## src/rtl/mem_wr_buf_if.sv

```systemverilog
// Bus bundle for the memory write buffer: request handshake, memory write port,
// forwarding lookup and occupancy status.
interface mem_wr_buf_if #(
    parameter int DW    = 16,
    parameter int AW    = 3,
    parameter int DEPTH = 4
);
    localparam int CW = $clog2(DEPTH) + 1;

    // A request transfers on a rising edge where in_valid && in_ready; in_ready
    // depends only on registered occupancy and rst, never on in_valid.
    logic          in_valid;
    logic          in_ready;
    logic [AW-1:0] in_addr;
    logic [DW-1:0] in_data;
    logic          drain_en;
    logic          w_en;
    logic [AW-1:0] w_addr;
    logic [DW-1:0] w_data;
    logic [AW-1:0] l_addr;
    logic          l_hit;
    logic [DW-1:0] l_data;
    logic [CW-1:0] count;
    logic          empty;
    logic          full;

    modport master (
        output in_valid, in_addr, in_data, drain_en, l_addr,
        input  in_ready, w_en, w_addr, w_data, l_hit, l_data, count, empty, full
    );

    modport slave (
        input  in_valid, in_addr, in_data, drain_en, l_addr,
        output in_ready, w_en, w_addr, w_data, l_hit, l_data, count, empty, full
    );
endinterface

```

## src/rtl/mem_wr_buf.sv

```systemverilog
// In-order write buffer in front of a small register-file memory, retiring one
// entry per cycle and forwarding the youngest pending write on lookup.
module mem_wr_buf #(
    parameter int DW    = 16,
    parameter int AW    = 3,
    parameter int DEPTH = 4
) (
    input  logic        clk,
    input  logic        rst,
    mem_wr_buf_if.slave bus
);
    localparam int PW = $clog2(DEPTH);
    localparam int CW = PW + 1;

    logic [AW-1:0]    r_addr [DEPTH];
    logic [DW-1:0]    r_data [DEPTH];
    logic [DEPTH-1:0] r_valid;
    logic [PW-1:0]    r_rd_ptr;
    logic [PW-1:0]    r_wr_ptr;
    logic [CW-1:0]    r_count;

    logic          w_full;
    logic          w_empty;
    logic          w_push;
    logic          w_pop;
    logic [PW-1:0] w_head;
    logic [PW-1:0] w_idx;
    logic          w_hit;
    logic [DW-1:0] w_hit_data;

    assign w_full  = (r_count == CW'(DEPTH));
    assign w_empty = (r_count == '0);
    assign w_push  = bus.in_valid && !w_full && !rst;
    assign w_pop   = !w_empty && bus.drain_en && !rst;

    // When empty, the slot just behind rd_ptr still holds the last retired entry
    // (all zero straight after reset), so the write port keeps showing it.
    assign w_head = w_empty ? (r_rd_ptr - PW'(1)) : r_rd_ptr;

    // Walk oldest to youngest so the last match found is the youngest one.
    always_comb begin
        w_hit      = 1'b0;
        w_hit_data = '0;
        w_idx      = r_rd_ptr;
        for (int i = 0; i < DEPTH; i++) begin
            w_idx = r_rd_ptr + PW'(i);
            if (r_valid[w_idx] && (r_addr[w_idx] == bus.l_addr)) begin
                w_hit      = 1'b1;
                w_hit_data = r_data[w_idx];
            end
        end
    end

    always_ff @(posedge clk) begin
        if (rst) begin
            r_rd_ptr <= '0;
            r_wr_ptr <= '0;
            r_count  <= '0;
            r_valid  <= '0;
            for (int i = 0; i < DEPTH; i++) begin
                r_addr[i] <= '0;
                r_data[i] <= '0;
            end
        end else begin
            if (w_push) begin
                r_addr[r_wr_ptr]  <= bus.in_addr;
                r_data[r_wr_ptr]  <= bus.in_data;
                r_valid[r_wr_ptr] <= 1'b1;
                r_wr_ptr          <= r_wr_ptr + PW'(1);
            end
            if (w_pop) begin
                r_valid[r_rd_ptr] <= 1'b0;
                r_rd_ptr          <= r_rd_ptr + PW'(1);
            end
            case ({w_push, w_pop})
                2'b10:   r_count <= r_count + CW'(1);
                2'b01:   r_count <= r_count - CW'(1);
                default: r_count <= r_count;
            endcase
        end
    end

    assign bus.in_ready = !w_full && !rst;
    assign bus.w_en     = w_pop;
    assign bus.w_addr   = r_addr[w_head];
    assign bus.w_data   = r_data[w_head];
    assign bus.l_hit    = w_hit && !rst;
    assign bus.l_data   = rst ? '0 : w_hit_data;
    assign bus.count    = r_count;
    assign bus.empty    = w_empty;
    assign bus.full     = w_full;
endmodule

```

## src/flat_wrapper.sv

```systemverilog
// flat-port wrapper written by rule: the top's interface ports become plain ports
module mem_wr_buf_flat 
#(
    parameter int DW    = 16,
    parameter int AW    = 3,
    parameter int DEPTH = 4
)
  (clk, rst, bus_in_valid, bus_in_addr, bus_in_data, bus_drain_en, bus_l_addr, bus_in_ready, bus_w_en, bus_w_addr, bus_w_data, bus_l_hit, bus_l_data, bus_count, bus_empty, bus_full);
  mem_wr_buf_if #(.DW(DW), .AW(AW), .DEPTH(DEPTH)) bus_i ();
  input  logic clk;
  input  logic rst;
  input wire logic [$bits(bus_i.in_valid)-1:0] bus_in_valid;
  input wire logic [$bits(bus_i.in_addr)-1:0] bus_in_addr;
  input wire logic [$bits(bus_i.in_data)-1:0] bus_in_data;
  input wire logic [$bits(bus_i.drain_en)-1:0] bus_drain_en;
  input wire logic [$bits(bus_i.l_addr)-1:0] bus_l_addr;
  output wire logic [$bits(bus_i.in_ready)-1:0] bus_in_ready;
  output wire logic [$bits(bus_i.w_en)-1:0] bus_w_en;
  output wire logic [$bits(bus_i.w_addr)-1:0] bus_w_addr;
  output wire logic [$bits(bus_i.w_data)-1:0] bus_w_data;
  output wire logic [$bits(bus_i.l_hit)-1:0] bus_l_hit;
  output wire logic [$bits(bus_i.l_data)-1:0] bus_l_data;
  output wire logic [$bits(bus_i.count)-1:0] bus_count;
  output wire logic [$bits(bus_i.empty)-1:0] bus_empty;
  output wire logic [$bits(bus_i.full)-1:0] bus_full;
  assign bus_i.in_valid = bus_in_valid;
  assign bus_i.in_addr = bus_in_addr;
  assign bus_i.in_data = bus_in_data;
  assign bus_i.drain_en = bus_drain_en;
  assign bus_i.l_addr = bus_l_addr;
  assign bus_in_ready = bus_i.in_ready;
  assign bus_w_en = bus_i.w_en;
  assign bus_w_addr = bus_i.w_addr;
  assign bus_w_data = bus_i.w_data;
  assign bus_l_hit = bus_i.l_hit;
  assign bus_l_data = bus_i.l_data;
  assign bus_count = bus_i.count;
  assign bus_empty = bus_i.empty;
  assign bus_full = bus_i.full;
  mem_wr_buf #(.DW(DW), .AW(AW), .DEPTH(DEPTH)) u_core (.clk(clk), .rst(rst), .bus(bus_i));
endmodule
```

## config.mk

```make
export PLATFORM = asap7
export DESIGN_NAME = mem_wr_buf_flat
export DESIGN_NICKNAME = d
export VERILOG_FILES = /design/src/rtl/mem_wr_buf_if.sv /design/src/rtl/mem_wr_buf.sv /design/src/flat_wrapper.sv
export SDC_FILE = /design/constraint.sdc
export NUM_CORES = 1
export LEC_CHECK = 0
export BUFFER_PORTS_ARGS = -buffer_cell BUFx2_ASAP7_75t_R
export CAP_MARGIN = 20
export CELL_PAD_IN_SITES_DETAIL_PLACEMENT = 0
export CELL_PAD_IN_SITES_GLOBAL_PLACEMENT = 1
export CORE_AREA = 1 1 17 17.2
export CORNER = TC
export DETAILED_ROUTE_END_ITERATION = 7
export DIE_AREA = 0 0 18 18.2
export HOLD_SLACK_MARGIN = 8.0
export PLACE_DENSITY_LB_ADDON = 0.25
export SKIP_LAST_GASP = 1
export SYNTH_ARGS = -nofsm -noshare
export SYNTH_HDL_FRONTEND = slang
export SYNTH_SLANG_ARGS = --single-unit
```

## constraint.sdc

```tcl
# times in ps, capacitances in fF
create_clock -name clk -period 1130 [get_ports clk]
set_clock_uncertainty 5 [all_clocks]
set_input_delay 282.5 -clock clk [delete_from_list [all_inputs] [get_ports clk]]
set_output_delay 282.5 -clock clk [all_outputs]
set_load 5 [all_outputs]
```

## asap7_excerpts/config.mk

```make
# Excerpt of asap7/config.mk
# The design's config.mk overrides what is set with ?=.
export DONT_USE_CELLS          = *x1p*_ASAP7* *xp*_ASAP7*
export DONT_USE_CELLS          += SDF* ICG*
export PLACE_DENSITY ?= 0.60
export MIN_ROUTING_LAYER       ?= M2
export MIN_CLK_ROUTING_LAYER   ?= M4
export MAX_ROUTING_LAYER       ?= M7
```

## asap7_excerpts/tech.lef

```lef
# Excerpt of asap7/lef/asap7_tech_1x_201209.lef
LAYER M1
  TYPE ROUTING ;
  DIRECTION VERTICAL ;
  PITCH 0.036 ;
  WIDTH 0.018 ;
END M1
LAYER M2
  TYPE ROUTING ;
  DIRECTION HORIZONTAL ;
  WIDTH 0.018 ;
  PITCH 0.045 0.036 ;
END M2
LAYER M3
  TYPE ROUTING ;
  DIRECTION VERTICAL ;
  PITCH 0.036 ;
  WIDTH 0.018 ;
END M3
LAYER M4
  TYPE ROUTING ;
  DIRECTION HORIZONTAL ;
  PITCH 0.048 ;
  WIDTH 0.024 ;
END M4
LAYER M5
  TYPE ROUTING ;
  DIRECTION VERTICAL ;
  PITCH 0.048 ;
  WIDTH 0.024 ;
END M5
LAYER M6
  TYPE ROUTING ;
  DIRECTION HORIZONTAL ;
  PITCH 0.064 ;
  WIDTH 0.032 ;
END M6
LAYER M7
  TYPE ROUTING ;
  DIRECTION VERTICAL ;
  PITCH 0.064 ;
  WIDTH 0.032 ;
  TYPE ROUTING ;
  DIRECTION VERTICAL ;
END M7
# Excerpt of asap7/lef/asap7sc7p5t_28_R_1x_220121a.lef
SITE asap7sc7p5t
  CLASS CORE ;
  SIZE 0.054 BY 0.270 ;
END asap7sc7p5t
```

## asap7_excerpts/setRC.tcl

```tcl
# Excerpt of asap7/setRC.tcl
# kohm/um and fF/um, for estimates until the routed wires are extracted.
set_layer_rc -layer M2 -resistance 4.62311E-02 -capacitance 1.84542E-01
set_layer_rc -layer M3 -resistance 3.63251E-02 -capacitance 1.53955E-01
set_layer_rc -layer M4 -resistance 2.03083E-02 -capacitance 1.89434E-01
set_layer_rc -layer M5 -resistance 1.93005E-02 -capacitance 1.71593E-01
set_layer_rc -layer M6 -resistance 1.18619E-02 -capacitance 1.76146E-01
set_layer_rc -layer M7 -resistance 1.25311E-02 -capacitance 1.47030E-01
set_wire_rc -signal -resistance 3.23151E-02 -capacitance 1.73323E-01
set_wire_rc -clock -resistance 5.13971E-02 -capacitance 1.44549E-01
```

## asap7_excerpts/cells.lib

```liberty
/* Excerpt of the cell library that the flow read, with its values unchanged. Cells: for some kinds
   of gate, the type with the most instances after synthesis of run 1. Some cells of the worst setup
   path after synthesis of run 1 are included. Some of that path's arcs have their delay table, with
   only the index points near the path's slews and loads. Where several tables fit an arc's edges,
   the slowest sets its delay; tables that set no delay on this path are left out. The other tables
   are samples, cut to their first index points. Units and nominal conditions, the same in each
   file, are given once. Other cells, attributes and tables are omitted. */
/* asap7/lib/NLDM/asap7sc7p5t_AO_RVT_TT_nldm_211120.lib.gz */
library (asap7sc7p5t_AO_RVT_TT_nldm_211120) {
  delay_model : table_lookup;
  capacitive_load_unit (1,ff);
  leakage_power_unit : "1pW";
  time_unit : "1ps";
  voltage_unit : "1V";
  nom_temperature : 25;
  nom_voltage : 0.7;
  operating_conditions (PVT_0P7V_25C) {
    process : 1;
    temperature : 25;
    voltage : 0.7;
  }
  lu_table_template (delay_template_7x7_x1) {
    variable_1 : input_net_transition;
    variable_2 : total_output_net_capacitance;
  }
  power_lut_template (power_template_7x7_x1) {
    variable_1 : input_transition_time;
    variable_2 : total_output_net_capacitance;
  }
  cell (AO21x1_ASAP7_75t_R) {
    area : 0.08748;
    leakage_power () {
      value : 121.333;
    }
    pin (Y) {
      direction : output;
      function : "(A1 * A2) + (B)";
      max_capacitance : 46.08;
      internal_power () {
        related_pin : "B";
        when : "(!A1 * !A2)";
        rise_power (power_template_7x7_x1) {
          index_1 ("5, 10, 20");
          index_2 ("0.72, 1.44");
          values ( \
            "0.101072, 0.105126", \
            "0.096912, 0.100737", \
            "0.092836, 0.0960597" \
          );
        }
      }
    }
    pin (A1) {
      direction : input;
      capacitance : 0.556025;
      rise_capacitance : 0.556025;
      fall_capacitance : 0.547479;
    }
    pin (A2) {
      direction : input;
      capacitance : 0.57002;
      rise_capacitance : 0.57002;
      fall_capacitance : 0.56961;
    }
    pin (B) {
      direction : input;
      capacitance : 0.570737;
      rise_capacitance : 0.56451;
      fall_capacitance : 0.570737;
    }
  }
  cell (AO32x1_ASAP7_75t_R) {
    area : 0.11664;
    pin (Y) {
      direction : output;
      function : "(A1 * A2 * A3) + (B1 * B2)";
      max_capacitance : 46.08;
      timing () {
        related_pin : "A1";
        timing_sense : positive_unate;
        timing_type : combinational;
        when : "(A2 * A3 * B1 * !B2)";
        cell_fall (delay_template_7x7_x1) {
          index_1 ("10, 20");
          index_2 ("0.72, 1.44, 2.88");
          values ( \
            "27.9323, 31.2992, 36.9718", \
            "30.3594, 33.7406, 39.4078" \
          );
        }
      }
    }
    pin (A1) {
      direction : input;
      capacitance : 0.502399;
      rise_capacitance : 0.498511;
      fall_capacitance : 0.502399;
    }
    pin (A2) {
      direction : input;
      capacitance : 0.416872;
      rise_capacitance : 0.416872;
      fall_capacitance : 0.413182;
    }
    pin (A3) {
      direction : input;
      capacitance : 0.465327;
      rise_capacitance : 0.465327;
      fall_capacitance : 0.461051;
    }
    pin (B1) {
      direction : input;
      capacitance : 0.443051;
      rise_capacitance : 0.443051;
      fall_capacitance : 0.443037;
    }
    pin (B2) {
      direction : input;
      capacitance : 0.401133;
      rise_capacitance : 0.401133;
      fall_capacitance : 0.395474;
    }
  }
}
/* asap7/lib/NLDM/asap7sc7p5t_INVBUF_RVT_TT_nldm_220122.lib.gz */
library (asap7sc7p5t_INVBUF_RVT_TT_nldm_211120) {
  lu_table_template (delay_template_7x7_x1) {
    variable_1 : input_net_transition;
    variable_2 : total_output_net_capacitance;
  }
  cell (BUFx3_ASAP7_75t_R) {
    area : 0.08748;
    pin (Y) {
      direction : output;
      function : "A";
      max_capacitance : 92.16;
      timing () {
        related_pin : "A";
        timing_sense : positive_unate;
        timing_type : combinational;
        cell_fall (delay_template_7x7_x1) {
          index_1 ("5, 10, 20");
          index_2 ("1.44, 2.88, 5.76");
          values ( \
            "16.6395, 18.8667, 22.6254", \
            "18.3329, 20.5664, 24.3236", \
            "22.0225, 24.2364, 27.9728" \
          );
        }
      }
    }
    pin (A) {
      direction : input;
      capacitance : 0.62959;
      rise_capacitance : 0.62959;
      fall_capacitance : 0.629566;
    }
  }
  cell (INVx1_ASAP7_75t_R) {
    area : 0.04374;
    pin (Y) {
      direction : output;
      function : "!A";
      max_capacitance : 46.08;
      timing () {
        related_pin : "A";
        timing_sense : negative_unate;
        timing_type : combinational;
        cell_fall (delay_template_7x7_x1) {
          index_1 ("10, 20, 40");
          index_2 ("2.88, 5.76");
          values ( \
            "14.8368, 24.1492", \
            "18.4017, 27.697", \
            "24.5832, 35.049" \
          );
        }
      }
    }
    pin (A) {
      direction : input;
      capacitance : 0.619928;
      rise_capacitance : 0.619928;
      fall_capacitance : 0.619647;
    }
  }
}
/* asap7/lib/NLDM/asap7sc7p5t_OA_RVT_TT_nldm_211120.lib.gz */
library (asap7sc7p5t_OA_RVT_TT_nldm_211120) {
  lu_table_template (delay_template_7x7_x1) {
    variable_1 : input_net_transition;
    variable_2 : total_output_net_capacitance;
  }
  power_lut_template (power_template_7x7_x1) {
    variable_1 : input_transition_time;
    variable_2 : total_output_net_capacitance;
  }
  cell (OA211x2_ASAP7_75t_R) {
    area : 0.11664;
    leakage_power () {
      value : 158.446;
    }
    pin (Y) {
      direction : output;
      function : "(A1 * B * C) + (A2 * B * C)";
      max_capacitance : 92.16;
      timing () {
        related_pin : "B";
        timing_sense : positive_unate;
        timing_type : combinational;
        when : "(A1 * A2 * C)";
        cell_fall (delay_template_7x7_x1) {
          index_1 ("5, 10, 20");
          index_2 ("1.44, 2.88");
          values ( \
            "35.09, 39.0991", \
            "36.8354, 40.8781", \
            "40.1358, 44.159" \
          );
        }
      }
      internal_power () {
        related_pin : "C";
        when : "(!A1 * A2 * B)";
        rise_power (power_template_7x7_x1) {
          index_1 ("5, 10, 20");
          index_2 ("1.44, 2.88, 5.76");
          values ( \
            "0.182451, 0.188444, 0.196101", \
            "0.18054, 0.186668, 0.194851", \
            "0.179179, 0.184837, 0.192528" \
          );
        }
      }
    }
    pin (A1) {
      direction : input;
      capacitance : 0.488092;
      rise_capacitance : 0.483123;
      fall_capacitance : 0.488092;
    }
    pin (A2) {
      direction : input;
      capacitance : 0.516908;
      rise_capacitance : 0.516651;
      fall_capacitance : 0.516908;
    }
    pin (B) {
      direction : input;
      capacitance : 0.393812;
      rise_capacitance : 0.393812;
      fall_capacitance : 0.387549;
    }
    pin (C) {
      direction : input;
      capacitance : 0.404454;
      rise_capacitance : 0.404454;
      fall_capacitance : 0.395856;
    }
  }
}
/* asap7/lib/NLDM/asap7sc7p5t_SIMPLE_RVT_TT_nldm_211120.lib.gz */
library (asap7sc7p5t_SIMPLE_RVT_TT_nldm_211120) {
  cell (NAND2x1_ASAP7_75t_R) {
    area : 0.08748;
    leakage_power () {
      value : 91.2355;
    }
    pin (Y) {
      direction : output;
      function : "(!A) + (!B)";
      max_capacitance : 46.08;
    }
    pin (A) {
      direction : input;
      capacitance : 0.990183;
      rise_capacitance : 0.990183;
      fall_capacitance : 0.953971;
    }
    pin (B) {
      direction : input;
      capacitance : 0.990331;
      rise_capacitance : 0.988843;
      fall_capacitance : 0.990331;
    }
  }
}
```

== Yosys cells after proc, flatten, opt, wreduce, memory -nomap -nowiden ==
Memory sizes are Yosys's and may differ from the RTL's. A register that Yosys moved wholly into a read port is not among the register bits.
Index checks and enable logic that the tools add are counted.
Cells by class
  muxes and demuxes: 41
  magnitude comparators: 7
  multiply operators: 0
  bitwise operators: 3
  reduce and logical (&&, ||, !) cells: 19
  eq/ne operators: 7
  shifts and indexed selects: 0
  divide/modulo/power cells: 0
  $add $sub $neg: 7
Operator list (count)
  16-bit 2-to-1 mux: 6
  1-bit 2-to-1 mux: 17
  16-bit OR reduction: 1
  2-bit by 3-bit less-than comparator with 1-bit output (second input constant): 5
  2-bit 2-to-1 mux: 7
  3-bit == test: 4
  1-bit logical AND: 12
  4-bit 2-to-1 mux: 3
  1-bit binary-select mux with 2-bit select: 4
  3-bit one-hot mux with 2 select lines: 1
  2-bit by 1-bit adder with 2-bit output (second input constant): 2
  2-bit adder (second input constant): 2
  4-bit bitwise AND: 1
  1-bit demux with 2-bit select: 2
  2-bit by 1-bit greater-or-equal comparator with 1-bit output (second input constant): 2
  4-bit inverter: 1
  4-bit OR: 1
  3-bit by 1-bit adder with 3-bit output (second input constant): 1
  3-bit == test (second input constant): 1
  1-bit logical NOT: 3
  3-bit logical NOT: 1
  3-bit 2-to-1 mux: 1
  3-bit OR reduction: 1
  3-bit by 1-bit subtractor with 3-bit output (second input constant): 1
  4 further kinds: 4
Word-level totals
  ROM bits: 0
  output and inout port bits: 43
  RAM bits: 76
  latch bits: 0
  word-level logic and storage cells: 90
  memories kept: 2
  bits of input ports: 26
  register bits after elaboration: 11
Memory list
  u_core.r_data: words 4, width 16, rd ports 5, clocked after memory_dff 1, write ports 4, RTL line mem_wr_buf.sv:16  | logic [DW-1:0] r_data [DEPTH];
  u_core.r_addr: words 4, width 3, rd ports 5, clocked after memory_dff 1, write ports 4, RTL line mem_wr_buf.sv:15  | logic [AW-1:0] r_addr [DEPTH];

== Logic depth before layout (Yosys ltp) ==
Gate-level depths: netlist of run 1.
  depth after elaboration: 9
  depth in mapped cells: 11
  depth with buffers taken out: 7

== Worst setup path before layout of run 1 ==
No wires, ideal clock.
  kind: input port to output port
  start: input port bus_l_addr[1]
  end: output port bus_l_data[10]
  path buffers: 3
  required time: 842.5 ps
  path slack: 296.1 ps
  stages: 9
  arrival: 546.4 ps
  cells stage by stage: BUFx2 > INVx1 > OR3x1 > OA211x2 > BUFx3 > BUFx3 > AO32x1 > OA211x2 > OA211x2
Between the ends
  cells in the longest elaborated chain, start to end: 7
  elaborated cells on any way between the ends: 13
  classes of those cells: 4 x eq/ne; 5 x mux; 4 x reduce/logical
Ends and longest elaborated chain
  from (decl): RTL line flat_wrapper.sv:16  | input wire logic [$bits(bus_i.l_addr)-1:0] bus_l_addr;
  3-bit == test: RTL line mem_wr_buf.sv:47  | if (r_valid[w_idx] && (r_addr[w_idx] == bus.l_addr)) begin
  1-bit logical AND: RTL line mem_wr_buf.sv:47
  16-bit 2-to-1 mux (3 in series): RTL line mem_wr_buf.sv:47
  16-bit 2-to-1 mux *: RTL line mem_wr_buf.sv:47
  16-bit 2-to-1 mux *: RTL line mem_wr_buf.sv:88  | assign bus.l_data = rst ? '0 : w_hit_data;
  to (decl): RTL line flat_wrapper.sv:22  | output wire logic [$bits(bus_i.l_data)-1:0] bus_l_data;
Mark *: on every way between the ends. The rest lies on a longest branch, timed or not.

== Worst setup path after layout of run 1 ==
  start: register u_core.r_rd_ptr[1]
  end: output port bus_l_data[11]
Between the ends
  cells in the longest elaborated chain, start to end: 8
  elaborated cells on any way between the ends: 25
  classes of those cells: 3 x add/sub; 3 x eq/ne; 13 x mux; 4 x reduce/logical; 2 x memory
Ends and longest elaborated chain
  from (decl): RTL line mem_wr_buf.sv:18  | logic [PW-1:0] r_rd_ptr;
  from (signal assigned): RTL line mem_wr_buf.sv:73  | r_rd_ptr <= r_rd_ptr + PW'(1);
  2-bit by 1-bit adder with 2-bit output or 1-bit binary-select mux with 2-bit select (tied branches): RTL line mem_wr_buf.sv:46, mem_wr_buf.sv:47
  memory 4 x 3 bit (tied with other cells)
  3-bit == test (tied with other cells): RTL line mem_wr_buf.sv:47
  1-bit logical AND or 16-bit 2-to-1 mux (tied branches): RTL line mem_wr_buf.sv:47
  16-bit 2-to-1 mux (2 in series): RTL line mem_wr_buf.sv:47
  16-bit 2-to-1 mux *: RTL line mem_wr_buf.sv:47
  16-bit 2-to-1 mux *: RTL line mem_wr_buf.sv:88
Mark *: on every way between the ends. The rest lies on a longest branch, timed or not. The select of a mux whose other input is x is not followed.

== Use of the excerpt's cells after synthesis of run 1 ==
Cells by type
  AO21x1: count 193, area of all instances 16.884 sq um
  NAND2x1: count 126, area of all instances 11.022 sq um
  OA211x2: count 104, area of all instances 12.131 sq um
  INVx1: count 90, area of all instances 3.937 sq um
  AO32x1: count 73, area of all instances 8.515 sq um
  BUFx3: count 9, area of all instances 0.787 sq um
  other types (24): count 444, area of all instances 59.763 sq um
  all cells: count 1039, area of all instances 113.039 sq um

== Cell delays on the worst setup path before layout of run 1 ==
No wires, ideal clock.
Start of the path
  kind: input port to output port
  arrival at the input port: 282.5 ps
Arc by arc
  BUFx2: timing arc A->Y, transitions rise->rise, slew at the input 0.0 ps, load 5.37 fF, arc delay 23.9 ps, arrival at the output 306.4 ps
  INVx1: timing arc A->Y, transitions rise->fall, slew at the input 27.2 ps, load 3.36 fF, arc delay 22.3 ps, arrival at the output 328.6 ps
  OR3x1: timing arc A->Y, transitions fall->fall, slew at the input 27.6 ps, load 0.39 fF, arc delay 30.1 ps, arrival at the output 358.7 ps
  OA211x2: timing arc B->Y, transitions fall->fall, slew at the input 10.0 ps, load 0.63 fF, arc delay 34.6 ps, arrival at the output 393.3 ps
  BUFx3: timing arc A->Y, transitions fall->fall, slew at the input 12.8 ps, load 4.15 fF, arc delay 23.2 ps, arrival at the output 416.5 ps
  BUFx3: timing arc A->Y, transitions fall->fall, slew at the input 14.0 ps, load 5.48 fF, arc delay 25.4 ps, arrival at the output 441.9 ps
  AO32x1: timing arc A1->Y, transitions fall->fall, slew at the input 16.9 ps, load 0.39 fF, arc delay 28.0 ps, arrival at the output 470.0 ps
  OA211x2: timing arc B->Y, transitions fall->fall, slew at the input 9.8 ps, load 0.52 fF, arc delay 34.2 ps, arrival at the output 504.2 ps
  OA211x2: timing arc A2->Y, transitions fall->fall, slew at the input 12.4 ps, load 5.00 fF, arc delay 42.2 ps, arrival at the output 546.4 ps
At the end point
  arrival: 546.4 ps
  required time: 842.5 ps
  path slack: 296.1 ps

==> out/results.tsv, run 1 <==
stage	metric	value	unit
clock_network	hold-fix buffers at CTS	0	
drt	DR DRC count	0	
floorplanning	number of placement rows	59	
drt	M3 Routed Length	1310	µm
logic_synthesis	count of unique library cells instantiated by Yosys	30	
floorplanning	starting utilization of the core area	0.445	
logic_synthesis	list of most frequent post-synthesis cells	AO21x1_ASAP7_75t_R (193), NAND2x1_ASAP7_75t_R (126), OA211x2_ASAP7_75t_R (104)	
drt	highest metal layer used by the detailed router	M5	
placed_design	number of port buffers	68	
drt	number of DRC markers in iteration 0	291	
power_and_ir_drop	internal power component	253	µW
drt	final routed wirelength across all metal layers	3180	µm
global_route	via count of the first global-routing pass	7877	
worst_setup_path	standard cell with the maximum stage delay on the critical path	DFFHQNx3_ASAP7_75t_R	
layout	number of fill cells	1392	
timing	share of the cycle needed by the critical path after routing	0.828	
timing	number of max-slew violations in the final report	0	
clock_network	Num CTS Buffers	9	
logic_synthesis	average cell area after synthesis	0.109	µm²
power_and_ir_drop	Net Sw Frac	0.444	
logic_synthesis	cell with the most instances after synthesis	AO21x1_ASAP7_75t_R	
global_route	largest net degree at the start of global routing	82	
timing	number of endpoints failing setup at the final stage	0	
clock_network	Post-CTS Resized	0	
drt	Routed wire per std cell	2.78	µm
global_route	wire length of the first global-routing pass	4680	µm
clock_network	clock tree sinks	89	
logic_synthesis	flop and latch count out of synthesis	89	
floorplanning	die span in y	18.2	µm
worst_setup_path	data required time at the worst endpoint	843	ps
floorplanning	area of the die	328	µm²
worst_setup_path	critical path endpoint category	output port	
timing	fmax	1.07	GHz
worst_setup_path	Setup Crit Path Kind	register to output port	
floorplanning	total I/O pin count	69	
power_and_ir_drop	Clock power frac	0.161	
logic_synthesis	part of the Yosys area used for sequential elements	0.230	
timing	Min Clock Period, post-route	936	ps
logic_synthesis	cell count after synthesis	1039	
timing	Setup TNS Final	0	ps
clock_network	Clock Root Buffer	BUFx4_ASAP7_75t_R	
worst_setup_path	longest individual stage delay on the worst path	136	ps
placed_design	DP Wirelength	2090	µm
timing	slew margin rel.	0.124	
worst_setup_path	largest fanout of any net on the critical path	54	
power_and_ir_drop	proportion of power drawn by flip-flops and latches	0.260	
logic_synthesis	share of flip-flops with an asynchronous set or reset after synthesis	0	
power_and_ir_drop	Max rail drop VDD	1.68	mV
logic_synthesis	share of the synthesized area in the top cell type	0.230	
clock_network	H-tree depth	3	
timing	final hold violations	0	
logic_synthesis	Synth warnings	1	
timing	Worst Max-Slew Pin Slew	280	ps
global_route	global routing usage summed across all routing layers	0.114	
logic_synthesis	Syn Nets	1065	
drt	M2 WL	1420	µm
drt	Routed Antenna Nets	0	
layout	diode count	0	
layout	area added between synthesis and finish	2.98	%
power_and_ir_drop	reported leakage power	0.115	µW
floorplanning	horizontal die dimension	18	µm
power_and_ir_drop	net switching power	202	µW
worst_setup_path	arrival time worst endpoint	648	ps
worst_setup_path	CP Cell Sequence	INVx2 -> AO21x1 -> XOR2x2 -> AO32x1 -> NAND2x1 -> OA211x2 -> OA211x2 -> BUFx2	
power_and_ir_drop	power per cell area	3910	nW/µm²
logic_synthesis	Post-synth top flop	DFFHQNx1_ASAP7_75t_R	
logic_synthesis	cell type contributing the most total cell area after synthesis	DFFHQNx1_ASAP7_75t_R	
placed_design	worst setup slack after placement	253	ps
timing	setup ws final	194	ps
floorplanning	core region area	254	µm²
job	max-cap violation count	0	
drt	number of detailed-route iterations in the first pass	6	
worst_hold_path	worst hold path class	register to register	
clock_network	TritonCTS clock tree	built	
clock_network	number of buffers inserted to repair setup after CTS	0	
power_and_ir_drop	Gate power share	0.579	
drt	Vias	9811	
clock_network	Clk pin slew, worst setup/hold paths	30	ps
outcome	run status	completed	
layout	number of nets in the final layout	1048	
clock_network	worst skew pair latency	65	ps
layout	fraction of final layout cells sized beyond drive strength 1	0.356	
drt	routed wire length on M4	407	µm
placed_design	global placer's final weighted congestion	0.575	
worst_setup_path	launching element type of the critical path	register	
worst_setup_path	most frequent cell on the critical path	OA211x2_ASAP7_75t_R	
global_route	GRT overflow	0	
logic_synthesis	largest cells by area after synthesis	DFFHQNx1_ASAP7_75t_R (23%), AO21x1_ASAP7_75t_R (15%), OA211x2_ASAP7_75t_R (11%), NAND2x1_ASAP7_75t_R (9.8%), AO32x1_ASAP7_75t_R (7.5%)	
timing	unrepaired setup endpoints after global routing	false	
logic_synthesis	summed instance area of the synthesized netlist	113	µm²
clock_network	maximum root-to-sink buffer count	2	
drt	Avg Vias per Cell	8.57	
cells by family after synthesis:
family | share of synthesized area
xor+xnor | 0.0285
flops | 0.230
simple gates | 0.209
buf+inv | 0.108
compound gates | 0.425
metrics by stage:
stage	util	total power (µW)	hold slack (ps)	area [µm²]	instances
finish	0.459	455	70.0	116	1145
global route	0.459	468	73.6	116	1145
CTS	0.459	452	69.6	116	1145
detailed placement	0.449	382	70.0	114	1129
global placement	0.449	382	70.4	114	1129
floorplan	-	342	65.6	113	1039
worst max-delay path: cells and delay by family, from the launching register on:
family,cells,cell delay [ps]
buffers and inverters,2,132
DFF,1,136
and+or+nand+nor,1,66
AOI/OAI and AO/OA,4,192
xor gates and xnor gates,1,37
per-layer routing:
layer | up-vias | track usage
M2 | 5327 | 0.319
M3 | 762 | 0.190
M5 | 0 | 0.0204
M1 | 3666 | -
M6 | 0 | 0
M7 | - | 0
M4 | 56 | 0.0328
state kept, by name, indices dropped and copies added, names as in the netlist, named ones only:
name,cells
u_core.r_rd_ptr,2
u_core.r_addr,12
u_core.r_data,64
u_core.r_wr_ptr,2
u_core.r_valid,4
u_core.bus.count,3
layout by cell type (no fill, tap or decap), types with 5 or more instances in the layout:
master,Yosys,layout
NAND2x1_ASAP7_75t_R,126,126
BUFx2_ASAP7_75t_R,90,68
OA21x2_ASAP7_75t_R,81,81
BUFx4_ASAP7_75t_R,0,9
OA211x2_ASAP7_75t_R,104,104
BUFx3_ASAP7_75t_R,9,8
AND3x1_ASAP7_75t_R,27,27
XNOR2x2_ASAP7_75t_R,14,14
AO21x1_ASAP7_75t_R,193,193
XOR2x2_ASAP7_75t_R,5,5
AND2x2_ASAP7_75t_R,61,61
OR3x1_ASAP7_75t_R,12,12
INVx1_ASAP7_75t_R,90,89
AOI21x1_ASAP7_75t_R,6,6
DFFHQNx1_ASAP7_75t_R,89,86
NOR2x1_ASAP7_75t_R,32,32
AO32x1_ASAP7_75t_R,73,73
worst paths after layout:
kind                              end  depth (start not counted)                start  slack, ps
setup reg to reg  u_core.r_data[3][7]                          8  u_core.bus.count[0]        712
hold reg to reg   u_core.r_data[3][0]                          2  u_core.r_data[3][0]         70
hold / removal    u_core.r_data[3][0]                          2  u_core.r_data[3][0]         70
setup / recovery       bus_l_data[11]                          8   u_core.r_rd_ptr[1]        194
area by class of cell:
type | count | area, µm² | area share
Sequential cell | 89 | 26.0 | 0.223
Clock buffer | 15 | 2.29 | 0.0197
Clock inverter | 1 | 0.0729 | 0.000626
Timing Repair Buffer | 76 | 5.66 | 0.0486
Tap cell | 118 | 3.44 | 0.0296
Inverter | 92 | 4.07 | 0.0349
Multi-Input combinational cell | 754 | 74.9 | 0.643
power groups by stage:
stage,clock network [µW],registers (µW),logic (µW)
floorplan,0,115,226
global placement,0,122,260
detailed placement,0,122,260
CTS,73.5,118,261
global route,76.1,119,273
finish,73.3,118,263
(Power assumes the default switching activity.)
==> inputs of run 2 (changes only) <==
- clock period: 1130 -> 870 ps (I/O delays scaled with it)
==> run 2 against run 1 <==
- global-route usage down 0.41 points
- clock power grew 17%
- combinational power is 30% higher
- via count shrank 1.7%
- largest power group unchanged
- final area rose by 0.11%
- sequential power up 27%
- critical path depth up 1
- sequential share of layout area is essentially flat
- count of clock-buffer cells in the layout decreased by 4
- final cell count is 0.35% higher
==> out/results.tsv, run 2 (synthesized netlist as in run 1, its figures left out) <==
stage	metric	value	unit	change
power_and_ir_drop	Clock power frac	0.149		-0.012
floorplanning	core region area	254	µm²	unchanged
global_route	GRT overflow	0		unchanged
power_and_ir_drop	Net Sw Frac	0.455		+0.0103
clock_network	Clock Root Buffer	BUFx4_ASAP7_75t_R		
outcome	run status	completed		
worst_setup_path	most frequent cell on the critical path	NAND2x1_ASAP7_75t_R		
clock_network	Num CTS Buffers	9		unchanged
timing	share of the cycle needed by the critical path after routing	0.889		
drt	Avg Vias per Cell	8.40		-2.0%
drt	highest metal layer used by the detailed router	M5		
placed_design	number of port buffers	68		unchanged
clock_network	clock tree sinks	89		unchanged
clock_network	maximum root-to-sink buffer count	2		unchanged
floorplanning	die span in y	18.2	µm	unchanged
floorplanning	area of the die	328	µm²	unchanged
global_route	wire length of the first global-routing pass	4570	µm	-2.3%
global_route	via count of the first global-routing pass	7773		-1.3%
timing	final hold violations	0		unchanged
global_route	global routing usage summed across all routing layers	0.110		-0.00411
placed_design	DP Wirelength	2120	µm	+1.7%
placed_design	# placed instances	1133		+0.35%
layout	diode count	0		unchanged
drt	final routed wirelength across all metal layers	3090	µm	-3.0%
worst_setup_path	launching element type of the critical path	register		
timing	Worst Max-Slew Pin Slew	261	ps	-19.3 ps
worst_setup_path	critical path endpoint category	output port		
timing	fmax	1.29	GHz	
floorplanning	horizontal die dimension	18	µm	unchanged
power_and_ir_drop	internal power component	315	µW	+25%
drt	routed wire length on M4	343	µm	-16%
drt	number of detailed-route iterations in the first pass	4		-2
clock_network	H-tree depth	3		unchanged
worst_hold_path	worst hold path class	register to register		
drt	DR DRC count	0		unchanged
layout	number of nets in the final layout	1052		+0.38%
timing	Setup TNS Final	0	ps	unchanged
worst_setup_path	largest fanout of any net on the critical path	31		-43%
drt	Routed wire per std cell	2.69	µm	-3.3%
clock_network	hold-fix buffers at CTS	0		unchanged
worst_setup_path	arrival time worst endpoint	551	ps	-98 ps
drt	number of DRC markers in iteration 0	404		+39%
drt	M3 Routed Length	1200	µm	-8.4%
power_and_ir_drop	Gate power share	0.592		+0.013
floorplanning	total I/O pin count	69		unchanged
timing	number of endpoints failing setup at the final stage	0		unchanged
timing	number of max-slew violations in the final report	0		unchanged
layout	most frequent cells in the layout	AO21x1_ASAP7_75t_R (193), NAND2x1_ASAP7_75t_R (126), OA211x2_ASAP7_75t_R (104), INVx1_ASAP7_75t_R (89), DFFHQNx1_ASAP7_75t_R (86)		
global_route	largest net degree at the start of global routing	80		-2.4%
layout	number of flip-flops in the largest register	64		unchanged
drt	Routed Antenna Nets	0		unchanged
worst_setup_path	register-to-register setup slack	514	ps	-199 ps
timing	slew margin rel.	0.184		+0.0602
worst_setup_path	CP Cell Sequence	BUFx3 -> NAND2x1 -> OA21x2 -> XNOR2x2 -> NAND2x1 -> AOI221x1 -> AO21x1 -> OA211x2 -> BUFx2		
floorplanning	starting utilization of the core area	0.445		unchanged
power_and_ir_drop	net switching power	263	µW	+30%
power_and_ir_drop	power per cell area	4960	nW/µm²	+27%
layout	area added between synthesis and finish	3.10	%	
worst_setup_path	standard cell with the maximum stage delay on the critical path	DFFHQNx3_ASAP7_75t_R		
layout	most common library cell in the layout ignoring fill and taps	AO21x1_ASAP7_75t_R		
worst_setup_path	longest individual stage delay on the worst path	115	ps	-21 ps
layout	non-filler cells in the finished layout	1149		+0.35%
power_and_ir_drop	Max rail drop VDD	2.01	mV	+20%
layout	Top Registers	u_core.r_data (64), u_core.r_addr (12), u_core.r_valid (4)		
worst_setup_path	data required time at the worst endpoint	648	ps	-195 ps
power_and_ir_drop	reported leakage power	0.115	µW	+0.40%
layout	largest register by flop count	u_core.r_data		
power_and_ir_drop	proportion of power drawn by flip-flops and latches	0.259		about the same
layout	fraction of final layout cells sized beyond drive strength 1	0.359		+0.00250
clock_network	number of buffers inserted to repair setup after CTS	0		unchanged
clock_network	Clk pin slew, worst setup/hold paths	32	ps	+2 ps
worst_setup_path	Setup Crit Path Kind	register to output port		
drt	M2 WL	1500	µm	+6.3%
timing	Min Clock Period, post-route	773	ps	
clock_network	TritonCTS clock tree	built		
floorplanning	number of placement rows	59		unchanged
placed_design	DP Area	114	µm²	+0.36%
layout	post-route design area	117	µm²	+0.11%
job	max-cap violation count	0		unchanged
clock_network	worst skew pair latency	67	ps	+2 ps
drt	Vias	9646		-1.7%
timing	unrepaired setup endpoints after global routing	false		
layout	number of fill cells	1442		+3.6%
clock_network	Post-CTS Resized	0		unchanged
placed_design	global placer's final weighted congestion	0.579		+0.66%
-- run 2: changes by cell type in the layout (fill, tap and decap cells not counted), sizes merged --
cell	delta
INV	+4
-- run 2: path summary, 6_finish.rpt --
kind                                     startpoint                  end  cells after the start
worst max-delay path             u_core.r_rd_ptr[1]        bus_l_data[9]                      9
worst min-delay path            u_core.r_data[3][1]  u_core.r_data[3][1]                      2
worst max register to register  u_core.bus.count[0]  u_core.bus.count[1]                      8
worst min register to register  u_core.r_data[3][1]  u_core.r_data[3][1]                      2
-- run 2: stage by stage --
stage	hold WS (ps)	total power [µW]	worst slack, ps	util
final	71.2	578	97.0	0.459
after global routing	73.7	596	75.6	0.459
after CTS	70.2	576	95.4	0.459
after detailed placement	71.0	494	125	0.451
after global placement	71.0	494	127	0.451
after floorplan	65.6	444	166	-
-- run 2: metal layers --
metal	global-route usage	vias to the layer above
M1	-	3674
M2	0.336	5206
M3	0.170	717
M4	0.0210	49
M5	0.0158	0
M6	0	0
M7	0	-
-- run 2: power by group through the flow --
stage | sequential [µW] | clock [µW] | combinational [µW]
3_5_place_dp | 155 | 0 | 339
6_report | 150 | 86.1 | 342
4_1_cts | 149 | 86.3 | 341
3_3_place_gp | 155 | 0 | 339
5_1_grt | 150 | 90.0 | 356
2_1_floorplan | 150 | 0 | 294
-- run 2: cell type report --
type	instances	area, µm²	share of cell area
Timing Repair Buffer	80	6.07	0.0520
Clock inverter	5	0.525	0.00450
Clock buffer	11	1.56	0.0134
Multi-Input combinational cell	754	74.9	0.642
Inverter	92	4.07	0.0349
Sequential cell	89	26.0	0.223
Tap cell	118	3.44	0.0295
-- run 2: critical path, delay by kind of cell (launching register included) --
family,cells,cell delay [ps]
AOI/OAI and AO/OA,4,185
DFF,1,115
buffers and inverters,2,89
and+or+nand+nor,2,42
xor gates and xnor gates,1,37
